**config.mk**
```make
export PLATFORM = asap7
export DESIGN_NAME = ysyx_22040127_mem_stage_flat
export DESIGN_NICKNAME = d
export VERILOG_FILES = /design/src/rtl/ysyx_22040127_mem_stage_if.sv /design/src/rtl/ysyx_22040127_mem_stage.sv /design/src/flat_wrapper.sv
export SDC_FILE = /design/constraint.sdc
export NUM_CORES = 1
export LEC_CHECK = 0
export BUFFER_PORTS_ARGS = -buffer_cell BUFx3_ASAP7_75t_R
export CORE_UTILIZATION = 50
export CORNER = BC
export CTS_CLUSTER_DIAMETER = 15
export DETAILED_ROUTE_END_ITERATION = 16
export PLACE_DENSITY_LB_ADDON = 0.1
export SKIP_LAST_GASP = 1
export SYNTH_ARGS = -nofsm -noshare
export SYNTH_HDL_FRONTEND = slang
export SYNTH_SLANG_ARGS = --single-unit
export TNS_END_PERCENT = 10
```
**constraint.sdc**
```tcl
# times in ps, capacitances in fF
create_clock -name clk -period 660 [get_ports clk]
set_input_delay 33 -clock clk [delete_from_list [all_inputs] [get_ports clk]]
set_output_delay 33 -clock clk [all_outputs]
set_load 3 [all_outputs]
```
**src/rtl/ysyx_22040127_mem_stage_if.sv**
```systemverilog
// MEM stage handshake bundle: EX->MEM input, data-memory request/response, MEM->WB output.
interface ysyx_22040127_mem_stage_if;
  logic         ex_to_mem_valid;
  logic         mem_allowin;
  logic [170:0] ex_to_mem_bus;
  logic         mem_flush;

  logic         dreq_valid;
  logic         dreq_ready;
  logic [31:0]  dreq_addr;
  logic         dreq_wen;
  logic [63:0]  dreq_wdata;
  logic [7:0]   dreq_wstrb;
  logic         dresp_valid;
  logic [63:0]  dresp_rdata;

  logic         mem_to_wb_valid;
  logic         wb_allowin;
  logic [230:0] mem_to_wb_bus;

  modport master (
    input  ex_to_mem_valid, ex_to_mem_bus, mem_flush,
           dreq_ready, dresp_valid, dresp_rdata, wb_allowin,
    output mem_allowin, dreq_valid, dreq_addr, dreq_wen, dreq_wdata, dreq_wstrb,
           mem_to_wb_valid, mem_to_wb_bus
  );

  modport slave (
    output ex_to_mem_valid, ex_to_mem_bus, mem_flush,
           dreq_ready, dresp_valid, dresp_rdata, wb_allowin,
    input  mem_allowin, dreq_valid, dreq_addr, dreq_wen, dreq_wdata, dreq_wstrb,
           mem_to_wb_valid, mem_to_wb_bus
  );
endinterface

```
**src/rtl/ysyx_22040127_mem_stage.sv**
```systemverilog
// MEM pipeline stage: holds one EX instruction, performs its load/store on the
// data-memory port, aligns/extends load data and hands the result to WB.
module ysyx_22040127_mem_stage #(
  parameter int unsigned XLEN = 64,
  parameter int unsigned PC_W = 32
) (
  input logic                     clk,
  input logic                     rst,
  ysyx_22040127_mem_stage_if.master io
);
  typedef enum logic [2:0] {
    IDLE  = 3'd0,
    REQ   = 3'd1,
    WAIT  = 3'd2,
    DONE  = 3'd3,
    DRAIN = 3'd4
  } state_t;

  state_t            state;
  logic              mem_valid;
  logic [PC_W-1:0]   pc_q;
  logic [4:0]        rd_q;
  logic              reg_wen_q, mem_read_q, mem_write_q, uns_q;
  logic [1:0]        size_q;
  logic [XLEN-1:0]   store_data_q, alu_q, load_q;

  logic              dreq_valid_q, dreq_wen_q;
  logic [31:0]       dreq_addr_q;
  logic [XLEN-1:0]   dreq_wdata_q;
  logic [7:0]        dreq_wstrb_q;

  logic [XLEN-1:0]   in_alu, in_sd;
  logic [1:0]        in_size;
  logic [2:0]        in_sh;
  logic              in_mem_op;
  logic [7:0]        strb_base, in_strb;

  logic              ready_go, mem_allowin, accept, start_req;
  logic [XLEN-1:0]   rshift, load_ext, diff_data, reg_wdata;

  assign in_alu    = io.ex_to_mem_bus[63:0];
  assign in_sd     = io.ex_to_mem_bus[127:64];
  assign in_size   = io.ex_to_mem_bus[130:129];
  assign in_mem_op = io.ex_to_mem_bus[132] | io.ex_to_mem_bus[131];
  assign in_sh     = in_alu[2:0];

  // DRAIN keeps the stage closed even though mem_valid is already cleared.
  assign ready_go    = mem_valid & (~(mem_read_q | mem_write_q) | (state == DONE));
  assign mem_allowin = (state != DRAIN) & (~mem_valid | (ready_go & io.wb_allowin));
  assign accept      = mem_allowin & io.ex_to_mem_valid & ~io.mem_flush;
  assign start_req   = accept & in_mem_op;

  always_comb begin
    strb_base = 8'h01;
    case (in_size)
      2'd0: strb_base = 8'h01;
      2'd1: strb_base = 8'h03;
      2'd2: strb_base = 8'h0F;
      2'd3: strb_base = 8'hFF;
      default: strb_base = 8'h01;
    endcase
  end
  assign in_strb = strb_base << in_sh;

  assign rshift = io.dresp_rdata >> {alu_q[2:0], 3'b000};

  always_comb begin
    load_ext  = rshift;
    diff_data = store_data_q;
    case (size_q)
      2'd0: begin
        load_ext  = uns_q ? {{(XLEN-8){1'b0}}, rshift[7:0]} : {{(XLEN-8){rshift[7]}}, rshift[7:0]};
        diff_data = {{(XLEN-8){1'b0}}, store_data_q[7:0]};
      end
      2'd1: begin
        load_ext  = uns_q ? {{(XLEN-16){1'b0}}, rshift[15:0]} : {{(XLEN-16){rshift[15]}}, rshift[15:0]};
        diff_data = {{(XLEN-16){1'b0}}, store_data_q[15:0]};
      end
      2'd2: begin
        load_ext  = uns_q ? {{(XLEN-32){1'b0}}, rshift[31:0]} : {{(XLEN-32){rshift[31]}}, rshift[31:0]};
        diff_data = {{(XLEN-32){1'b0}}, store_data_q[31:0]};
      end
      default: begin
        load_ext  = rshift;
        diff_data = store_data_q;
      end
    endcase
  end

  assign reg_wdata = mem_read_q ? load_q : alu_q;

  always_ff @(posedge clk or posedge rst) begin
    if (rst) begin
      state        <= IDLE;
      mem_valid    <= 1'b0;
      pc_q         <= '0;
      rd_q         <= '0;
      reg_wen_q    <= 1'b0;
      mem_read_q   <= 1'b0;
      mem_write_q  <= 1'b0;
      size_q       <= '0;
      uns_q        <= 1'b0;
      store_data_q <= '0;
      alu_q        <= '0;
      load_q       <= '0;
      dreq_valid_q <= 1'b0;
      dreq_wen_q   <= 1'b0;
      dreq_addr_q  <= '0;
      dreq_wdata_q <= '0;
      dreq_wstrb_q <= '0;
    end else begin
      if (mem_allowin) begin
        mem_valid <= io.ex_to_mem_valid & ~io.mem_flush;
        if (io.ex_to_mem_valid) begin
          pc_q         <= io.ex_to_mem_bus[170:139];
          rd_q         <= io.ex_to_mem_bus[138:134];
          reg_wen_q    <= io.ex_to_mem_bus[133];
          mem_read_q   <= io.ex_to_mem_bus[132];
          mem_write_q  <= io.ex_to_mem_bus[131];
          size_q       <= in_size;
          uns_q        <= io.ex_to_mem_bus[128];
          store_data_q <= in_sd;
          alu_q        <= in_alu;
        end
      end else if (io.mem_flush) begin
        mem_valid <= 1'b0;
      end

      if (start_req) begin
        dreq_addr_q  <= {in_alu[31:3], 3'b000};
        dreq_wen_q   <= io.ex_to_mem_bus[131];
        dreq_wdata_q <= in_sd << {in_sh, 3'b000};
        dreq_wstrb_q <= in_strb;
      end

      case (state)
        IDLE: begin
          if (start_req) begin
            state        <= REQ;
            dreq_valid_q <= 1'b1;
          end
        end
        REQ: begin
          // A request accepted in the flush cycle still owes a response.
          if (io.mem_flush) begin
            dreq_valid_q <= 1'b0;
            state        <= io.dreq_ready ? DRAIN : IDLE;
          end else if (io.dreq_ready) begin
            dreq_valid_q <= 1'b0;
            state        <= WAIT;
          end
        end
        WAIT: begin
          if (io.dresp_valid) begin
            if (io.mem_flush) begin
              state <= IDLE;
            end else begin
              load_q <= load_ext;
              state  <= DONE;
            end
          end else if (io.mem_flush) begin
            state <= DRAIN;
          end
        end
        DONE: begin
          if (io.mem_flush) begin
            state <= IDLE;
          end else if (io.wb_allowin) begin
            if (start_req) begin
              state        <= REQ;
              dreq_valid_q <= 1'b1;
            end else begin
              state <= IDLE;
            end
          end
        end
        DRAIN: begin
          if (io.dresp_valid) state <= IDLE;
        end
        default: state <= IDLE;
      endcase
    end
  end

  assign io.mem_allowin     = mem_allowin;
  assign io.dreq_valid      = dreq_valid_q;
  assign io.dreq_addr       = dreq_addr_q;
  assign io.dreq_wen        = dreq_wen_q;
  assign io.dreq_wdata      = dreq_wdata_q;
  assign io.dreq_wstrb      = dreq_wstrb_q;
  assign io.mem_to_wb_valid = ready_go & ~io.mem_flush;
  assign io.mem_to_wb_bus   = {mem_write_q, diff_data, alu_q, pc_q, reg_wen_q, rd_q, reg_wdata};
endmodule

```
**src/flat_wrapper.sv**
```systemverilog
// flat-port wrapper written by rule: the top's interface ports become plain ports
module ysyx_22040127_mem_stage_flat 
#(
  parameter int unsigned XLEN = 64,
  parameter int unsigned PC_W = 32
)
  (clk, rst, io_ex_to_mem_valid, io_ex_to_mem_bus, io_mem_flush, io_dreq_ready, io_dresp_valid, io_dresp_rdata, io_wb_allowin, io_mem_allowin, io_dreq_valid, io_dreq_addr, io_dreq_wen, io_dreq_wdata, io_dreq_wstrb, io_mem_to_wb_valid, io_mem_to_wb_bus);
  ysyx_22040127_mem_stage_if io_i ();
  input logic clk;
  input logic rst;
  input wire logic [$bits(io_i.ex_to_mem_valid)-1:0] io_ex_to_mem_valid;
  input wire logic [$bits(io_i.ex_to_mem_bus)-1:0] io_ex_to_mem_bus;
  input wire logic [$bits(io_i.mem_flush)-1:0] io_mem_flush;
  input wire logic [$bits(io_i.dreq_ready)-1:0] io_dreq_ready;
  input wire logic [$bits(io_i.dresp_valid)-1:0] io_dresp_valid;
  input wire logic [$bits(io_i.dresp_rdata)-1:0] io_dresp_rdata;
  input wire logic [$bits(io_i.wb_allowin)-1:0] io_wb_allowin;
  output wire logic [$bits(io_i.mem_allowin)-1:0] io_mem_allowin;
  output wire logic [$bits(io_i.dreq_valid)-1:0] io_dreq_valid;
  output wire logic [$bits(io_i.dreq_addr)-1:0] io_dreq_addr;
  output wire logic [$bits(io_i.dreq_wen)-1:0] io_dreq_wen;
  output wire logic [$bits(io_i.dreq_wdata)-1:0] io_dreq_wdata;
  output wire logic [$bits(io_i.dreq_wstrb)-1:0] io_dreq_wstrb;
  output wire logic [$bits(io_i.mem_to_wb_valid)-1:0] io_mem_to_wb_valid;
  output wire logic [$bits(io_i.mem_to_wb_bus)-1:0] io_mem_to_wb_bus;
  assign io_i.ex_to_mem_valid = io_ex_to_mem_valid;
  assign io_i.ex_to_mem_bus = io_ex_to_mem_bus;
  assign io_i.mem_flush = io_mem_flush;
  assign io_i.dreq_ready = io_dreq_ready;
  assign io_i.dresp_valid = io_dresp_valid;
  assign io_i.dresp_rdata = io_dresp_rdata;
  assign io_i.wb_allowin = io_wb_allowin;
  assign io_mem_allowin = io_i.mem_allowin;
  assign io_dreq_valid = io_i.dreq_valid;
  assign io_dreq_addr = io_i.dreq_addr;
  assign io_dreq_wen = io_i.dreq_wen;
  assign io_dreq_wdata = io_i.dreq_wdata;
  assign io_dreq_wstrb = io_i.dreq_wstrb;
  assign io_mem_to_wb_valid = io_i.mem_to_wb_valid;
  assign io_mem_to_wb_bus = io_i.mem_to_wb_bus;
  ysyx_22040127_mem_stage #(.XLEN(XLEN), .PC_W(PC_W)) u_core (.clk(clk), .rst(rst), .io(io_i));
endmodule
```
==> results.toml, run 1 <==
[clock_tree]
cts_max_level = 1
tritoncts = "built"
root_buffer = "BUFx8"
clk_pin_slew_ps = 17
cts_resized = 0
cts.sinks = 342
clk_latency_ps = 69
cts_buffer_depth = 3
cts_buffers = 19

[worst_setup_path]
path_max_fanout = 63
crit_type = "reg -> reg"
cp.required_ps = 711
critPathLaunchType = "register"
end_kind = "register"
arrival_ps = 508

[detailed_routing]
drt-initial-drc-count = 787
detail_route.first_pass.iterations = 4
ant_nets = 0
avgViaCountPerCell = 7.607
routed_wl_um = 9859
detail_route.wl_per_cell_um = 2.714
drc = 0
vias = 27640

[timing]
fin_crit_sh_pct = 69.20
finalSetupViolCount = 0
hold_violations = 0
maxSlewHeadroom_pct = 2.802
holdWs_ps = 0.6901
rsz0062_at_grt = "false"
period_minus_slack_ps = 456.8
max_freq_mhz = 2189
skew_ps = 5.492
slew_violations = 0
tightestPinTransition_ps = 311.0
fin_setup_tns_ps = 0

[floorplan]
start_util_pct = 50.55
fp-row-count = 92
coreArea_um2 = 621.1
die_w_um = 27.06
die-area_um2 = 732.1
fp.dieH_um = 27.06
ios = 581

[cells_and_area]
multi_input_area_um2 = 151.9
drive_above_1_share_pct = 46.13
seq_area_um2 = 129.6
n_antenna_cell = 0
finalNetCount = 3679
syn2layout_area_growth_pct = 28.24
nFillCells = 3162

[status]
outcome = "finished, final reports clean"

[yosys]
synth_cell_types = 38
synth_top_area_cell = "DFFASRHQNx1"
synth_seq_area_share_pct = 41.30
synth_top_area_share_pct = 41.30
ys_top_cells_by_area = "DFFASRHQNx1 41%, OA21x2 10%, NAND2x1 8.4%, OA211x2 5.1%, INVx1 5.0%"
netlist_area_um2 = 313.9
synth_warnings = 1
ys_ff_latch = 342
synthCells = 2356
syn_area_per_cell_um2 = 0.1333

[power_and_ir_drop]
clkPwrFrac_pct = 10.4
combPwrFrac_pct = 59.8
switching_share_pct = 41.13
irDropWorstVdd_mv = 4.164
power.switching_uw = 2285
p_leak_uw = 0.2149
seqPwrFrac_pct = 29.9
p_int_uw = 3271
power_density_nw_per_um2 = 13800

[place]
gp_congestion = 0.6232
dp_hpwl_um = 7211
port-buffer-count = 577

[grt]
grt_pass1_wl_um = 14250
grt_overflow = 0
grt_usage_pct = 15.46
grt_pass1_vias = 23960
grt_max_degree = 132

[job]
drv_cap = 0

[worst_hold_path]
hold_path.class = "in -> reg"
-- path summary, 6_finish.rpt --
check / from / to / slack, ps / cells past startpoint
worst min-delay path: io_ex_to_mem_bus[128] / u_core.uns_q / 0.7 / 4
max in group asynchronous: rst / u_core.io.dreq_wdata[15] / 477 / 6
min in group asynchronous: rst / u_core.pc_q[9] / 11 / 5
worst max-delay path: u_core.state[2] / u_core.io.dreq_wdata[41] / 203 / 5
worst min register to register: u_core.io.dreq_wdata[28] / u_core.io.dreq_wdata[28] / 38 / 1
worst max register to register: u_core.state[2] / u_core.io.dreq_wdata[41] / 203 / 5
-- per-layer routing --
metal	global-route usage (%)	wire length, um
M2	35.64	3250
M3	31.00	4734
M4	5.490	1449
M5	3.840	421
M6	0	3
M7	0	0
-- flip-flops by register name (all words and copies together) (netlist names), 2 cells and up --
| name | count |
|---|---|
| u_core.pc_q | 32 |
| u_core.load_q | 64 |
| u_core.state | 3 |
| u_core.store_data_q | 64 |
| u_core.io.dreq_wdata | 64 |
| u_core.io.dreq_addr | 29 |
| u_core.size_q | 2 |
| u_core.alu_q | 64 |
| u_core.rd_q | 5 |
| u_core.io.dreq_wstrb | 8 |
-- cell families after synthesis --
family	after synthesis	share of synthesized area (%)
buf+inv	580	10.38
other cells	2	0.02787
compound gates	778	29.93
simple gates	654	18.37
flops	342	41.30
-- worst max-delay path, cell delays in order (launching register included) --
cell and delay (ps):
DFFASRHQNx1 66, INVx2 25, OA31x2 87, NOR3x2 101, OA211x2 82, AOI21x1 11
-- cell type report --
class / count / area share (%)
clock inverter: 6 / 0.1449
sequential: 342 / 32.20
timing repair buffer: 932 / 19.16
tie: 345 / 3.748
inverter: 365 / 3.998
multi-input combinational: 1432 / 37.72
clock buffer: 27 / 1.691
tap: 184 / 1.333
-- cells in the final DEF (no fill, tap or decap), types with 3 or more instances in the layout --
cell type	n
OAI21x1	42
AO221x1	49
INVx2	4
BUFx8	7
AOI21x1	57
BUFx6f	5
OA21x2	312
OR3x1	155
OA33x2	8
OR2x2	38
NAND2x1	299
AOI211x1	18
AND3x1	15
AND4x1	5
TIELOx1	3
OA211x2	137
OR4x1	11
BUFx2	340
INVx1	360
DFFASRHQNx1	342
AO22x1	9
BUFx3	589
AO21x1	68
AOI22x1	8
INVx5	4
NOR2x1	69
TIEHIx1	342
AND2x2	55
OA31x2	57
BUFx16f	17
-- power by group through the flow --
stage	sequential [uW]	combinational [uW]	clock, uW
2_1_floorplan	1620	2320	0
3_3_place_gp	1670	3200	0
3_5_place_dp	1670	3220	0
4_1_cts	1660	3290	579
5_1_grt	1680	3420	598
6_report	1660	3320	576
-- cells in the mapped netlist (all sizes together) --
master,instances
INV,365
DFFASRHQN,342
OA21,312
NAND2,300
BUF,215
OR3,156
OA211,137
NOR2,69
AO21,68
AOI21,57
OA31,57
AND2,56
AO221,50
OAI21,42
OR2,38
AOI211,18
AND3,15
OR4,11
AO22,9
AOI22,8
OA33,8
AND4,5
AND5,2
AO211,2
AO31,2
AO32,2
OA221,2
OA22,2
OAI22,2
NOR3,1
OR5,1
TIEHI,1
TIELO,1
-- what timing repair did --
| action | in CTS | in global routing |
|---|---|---|
| hold buffers | 326 | 11 |
| hold endpoints to repair | 299 | 11 |
| setup buffers | 0 | 0 |
-- through the flow --
step / instances / instance area [um2] / util (%) / power (uW) / setup slack (ps)
final: 3633 / 402.6 / 64.82 / 5556 / 203.3
after global routing: 3633 / 402.6 / 64.82 / 5698 / 193.8
after CTS: 3621 / 401.5 / 64.64 / 5528 / 240.9
after detailed placement: 3262 / 370.3 / 59.63 / 4890 / 243.8
after global placement: 3262 / 370.3 / 59.63 / 4876 / 251.6
after floorplan: 2699 / 329.0 / - / 3945 / 303.2
No activity file was read; power rests on OpenSTA's default activity.
==> inputs of run 2 (changes only) <==
- CORE_UTILIZATION: 50 -> 56
- clock period: 660 -> 450 ps (I/O delays scaled with it)
==> results.toml, run 2 (synthesis gave the netlist of run 1 again) <==
[cells_and_area]
syn2layout_area_growth_pct = 33.52
stdcell_count = 3850
n_antenna_cell = 0
final_core_util_pct = 75.62
drive_above_1_share_pct = 49.46
mostFrequentLayoutCell = "BUFx3"
nFillCells = 2580
finalNetCount = 3905
layout_common_cells = "599 x BUFx3, 548 x BUFx2, 360 x INVx1, 342 x DFFASRHQNx1, 342 x TIEHIx1"

[worst_setup_path]
path_max_fanout = 48
slowest_stage = "DFFASRHQNx1"
slowest_delay_ps = 67
cp.required_ps = 505
rr_worst_depth = 6
cp_cell_sequence = "INVx2 -> NAND2x1 -> OA22x2 -> AND5x1 -> BUFx3 -> OA31x2"
arrival_ps = 420
critPathLaunchType = "register"
crit_type = "reg -> reg"
ff2ff_setup_slack_ps = 85
end_kind = "register"
crit_start = "u_core.alu_q[1]"
r2r_start = "u_core.alu_q[1]"

[detailed_routing]
drc = 0
avgViaCountPerCell = 7.605
detail_route.first_pass.iterations = 5
ant_nets = 0
vias = 29280
drt-initial-drc-count = 944
routed_wl_um = 10460
detail_route.wl_per_cell_um = 2.716

[clock_tree]
clk_latency_ps = 72
cts_buffer_depth = 3
cts.sinks = 342
clk_pin_slew_ps = 17
cts_resized = 0
hold_buffers = 545
cts_max_level = 1
root_buffer = "BUFx8"
cts_buffers = 19
cts_setup_buffers = 0
tritoncts = "built"

[power_and_ir_drop]
combPwrFrac_pct = 60.9
switching_share_pct = 41.53
power_density_nw_per_um2 = 19890
clkPwrFrac_pct = 10.0
irDropWorstVdd_mv = 6.596
p_int_uw = 4875
p_leak_uw = 0.2288
seqPwrFrac_pct = 29.2
power.switching_uw = 3463

[status]
violations = "slew limit"
outcome = "complete, but fails checks"

[floorplan]
die_w_um = 25.68
die-area_um2 = 659.3
coreArea_um2 = 554.3
fp.dieH_um = 25.68
ios = 581
fp-row-count = 87
start_util_pct = 56.63

[timing]
skew_ps = 9.460
finalSetupViolCount = 0
hold_violations = 0
maxSlewHeadroom_pct = -4.980
fin_crit_sh_pct = 81.11
holdWs_ps = 2.703
slew_violations = 30
max_freq_mhz = 2740
tightestPinTransition_ps = 335.9
period_minus_slack_ps = 365.0
rsz0062_at_grt = "false"
fin_setup_tns_ps = 0

[job]
drv_cap = 0

[grt]
globalRoutem2Util_pct = 39.50
grt_pass1_wl_um = 15350
grt-busiest-layer = "M2"
grt_usage_pct = 18.35
use_m3_pct = 36.59
use_m4_pct = 7.030
grt_max_degree = 114
grt_pass1_vias = 26220
grt_overflow = 0

[place]
dp.cells = 3269
gp_congestion = 0.6752
dp_hpwl_um = 7175
port-buffer-count = 577

[worst_hold_path]
worstHoldStart = "io_dresp_rdata[63]"
holdPathStages = 4
hold_path.class = "in -> reg"
[run 2: area by class of cell]
type / count / area (um2) / area share [%]
Timing Repair Buffer: 1158 / 94.03 / 22.43
Inverter: 365 / 16.10 / 3.840
Multi-Input combinational cell: 1432 / 151.9 / 36.23
Clock inverter: 13 / 1.414 / 0.3374
Clock buffer: 21 / 5.963 / 1.423
Tie cell: 345 / 15.09 / 3.600
Tap cell: 174 / 5.074 / 1.210
Sequential cell: 342 / 129.6 / 30.93
[run 2: worst paths after layout]
check                                                 to
max in group asynchronous               u_core.load_q[1]
worst max register to register         u_core.load_q[33]
worst min register to register  u_core.io.dreq_wdata[23]
worst min-delay path                   u_core.load_q[63]
min in group asynchronous                 u_core.rd_q[4]
worst max-delay path                   u_core.load_q[33]
[run 2: metrics by stage]
step	setup WS, ps	total power [uW]	cell area (um2)
after floorplan	103.7	5785	329.0
after global placement	109.2	7140	371.9
after detailed placement	104.4	7173	371.9
after CTS	96.54	8248	419.0
after global routing	81.13	8539	419.2
final	85.01	8339	419.2
[run 2: routing by layer]
metal  up-vias  wire [um]
M1       10130          -
M2       15530       3086
M3        3059       5004
M4         539       1650
M5          24        679
M6           6         25
M7           -         12
[run 2: critical path: cells and delay by family, from the launching register on]
kind / cells / cell delay, ps
buffers and inverters: 2 / 102
AND/OR/NAND/NOR: 2 / 88
flip-flops: 1 / 67
AO/OA/AOI/OAI: 2 / 71
[run 2: power by group through the flow]
stage	Clock, uW	Sequential [uW]	Combinational (uW)
after floorplan	0	2380	3410
after global placement	0	2440	4700
after detailed placement	0	2450	4720
after CTS	830	2420	5000
after global routing	861	2450	5220
final	832	2430	5080
==> inputs of run 3 (changes only) <==
- clock period: 450 -> 350 ps (I/O delays scaled with it)
==> results.toml, run 3 (synthesis gave the netlist of run 1 again) <==
[clock_tree]
tritoncts = "built"
clk_latency_ps = 73
root_buffer = "BUFx8"
cts_buffers = 19
clk_pin_slew_ps = 16
cts_buffer_depth = 3
cts.sinks = 342
cts_max_level = 1
cts_setup_buffers = 0

[worst_setup_path]
ff2ff_setup_slack_ps = 46
crit_type = "reg -> out"
slowest_delay_ps = 54
rr_worst_depth = 6
cp.required_ps = 333
timing.critical_path.depth = 4
r2r_start = "u_core.alu_q[1]"
cp_top_family = "flip-flops"
end_kind = "output pin"
arrival_ps = 332
cp_cell_sequence = "BUFx6f -> NAND2x1 -> OA21x2 -> BUFx3"
slowest_stage = "DFFASRHQNx1"
critPathLaunchType = "register"
critPathBufInv = 2
path_max_fanout = 109
crit_start = "u_core.mem_read_q"

[grt]
use_m3_pct = 39.23
grt_overflow = 0
use_m4_pct = 7.209
grt_pass1_wl_um = 15780
grt_usage_pct = 18.88
globalRoutem2Util_pct = 39.69
grt-busiest-layer = "M2"
grt_pass1_vias = 26770
grt_max_degree = 114

[timing]
slew_violations = 0
holdWs_ps = 1.077
rsz0062_at_grt = "false"
fin_setup_tns_ps = 0
fin_ws_ps = 0.2507
finalSetupViolCount = 0
max_freq_mhz = 2859
period_minus_slack_ps = 349.7
maxSlewHeadroom_pct = 3.193
fin_crit_sh_pct = 99.93
skew_ps = 10.29
tightestPinTransition_ps = 309.8
hold_violations = 0

[place]
preCtsSetupSlack_ps = 69.61
dp_hpwl_um = 7224
placedInstanceArea_um2 = 373.8
gp_congestion = 0.6309
port-buffer-count = 577

[detailed_routing]
ant_nets = 0
m3_length_um = 5342
avgViaCountPerCell = 7.654
drc = 0
drt-initial-drc-count = 966
drt-m2-wl_um = 2998
detail_route.wl_per_cell_um = 2.744
vias = 30220
route.m4.wl_um = 1845
detail_route.first_pass.iterations = 6
routed_wl_um = 10840

[power_and_ir_drop]
irDropWorstVdd_mv = 7.952
combPwrFrac_pct = 60.8
p_int_uw = 6387
power.switching_uw = 4492
switching_share_pct = 41.29
power_density_nw_per_um2 = 25440
seqPwrFrac_pct = 28.9
p_leak_uw = 0.2364
clkPwrFrac_pct = 10.3

[job]
drv_cap = 0

[floorplan]
die-area_um2 = 659.3
fp-row-count = 87
die_w_um = 25.68
ios = 581
coreArea_um2 = 554.3
start_util_pct = 56.63
fp.dieH_um = 25.68

[worst_hold_path]
worstHoldStart = "io_ex_to_mem_bus[17]"
holdPathStages = 5
hold_path.class = "in -> reg"

[cells_and_area]
final_area_um2 = 427.6
mostFrequentLayoutCell = "BUFx2"
syn2layout_area_growth_pct = 36.22
final_core_util_pct = 77.15
finalNetCount = 4004
drive_above_1_share_pct = 50.78
layout_common_cells = "637 x BUFx2, 604 x BUFx3, 360 x INVx1, 342 x DFFASRHQNx1, 342 x TIEHIx1"
n_antenna_cell = 0

[status]
outcome = "finished, final reports clean"
## run 3: cell types whose count changed in the layout (fill, tap and decap cells not counted)
cell,previous run,this run
INVx4,2,1
BUFx6f,12,19
BUFx24,0,1
INVx5,3,1
BUFx2,548,637
BUFx8,3,8
BUFx3,599,604
INVx3,6,1
BUFx12,1,2
CKINVDCx6p67,1,0
## run 3: tightest hold or removal path, cell delays in order
cell and delay (ps):
BUFx2 10, BUFx3 11, BUFx2 14, OR3x1 19, OA21x2 12
## run 3: final timing paths
check,to
setup / recovery,io_mem_to_wb_bus[59]
hold / removal,u_core.alu_q[17]
setup reg to reg,u_core.load_q[56]
hold reg to reg,u_core.io.dreq_wdata[20]
max in group asynchronous,u_core.size_q[0]
min in group asynchronous,u_core.alu_q[18]
## run 3: timing repair
item	CTS	global route
hold buffers	625	8
gates resized for setup	0	0
hold endpoints to repair	403	9
## run 3: layout make-up
type,count,area (um2)
clock buffers,30,7.290
clock inverters,4,0.4082
fillers,2459,126.7
inverters,365,16.10
multi-input cells,1432,151.9
flip-flops and latches,342,129.6
well taps,174,5.074
tie cells,345,15.09
repair buffers,1257,102.2
## run 3: per-stage QoR
| step | std cells | power (uW) |
|---|---|---|
| after floorplan | 2699 | 7438 |
| after global placement | 3282 | 9191 |
| after detailed placement | 3282 | 9232 |
| after CTS | 3941 | 10720 |
| after global routing | 3949 | 11110 |
| final | 3949 | 10880 |
## run 3: power groups by stage
stage | Sequential [uW] | Clock, uW | Combinational (uW)
global placement | 3150 | 0 | 6040
finish | 3140 | 1120 | 6620
global route | 3170 | 1150 | 6790
CTS | 3120 | 1110 | 6480
floorplan | 3060 | 0 | 4380
detailed placement | 3160 | 0 | 6080
## run 3: metal layers
| layer | up-vias | share of wire, % |
|---|---|---|
| M6 | 4 | 0.055 |
| M3 | 3585 | 49 |
| M7 | - | 0.074 |
| M5 | 8 | 5.9 |
| M1 | 10320 | - |
| M2 | 15770 | 28 |
| M4 | 533 | 17 |
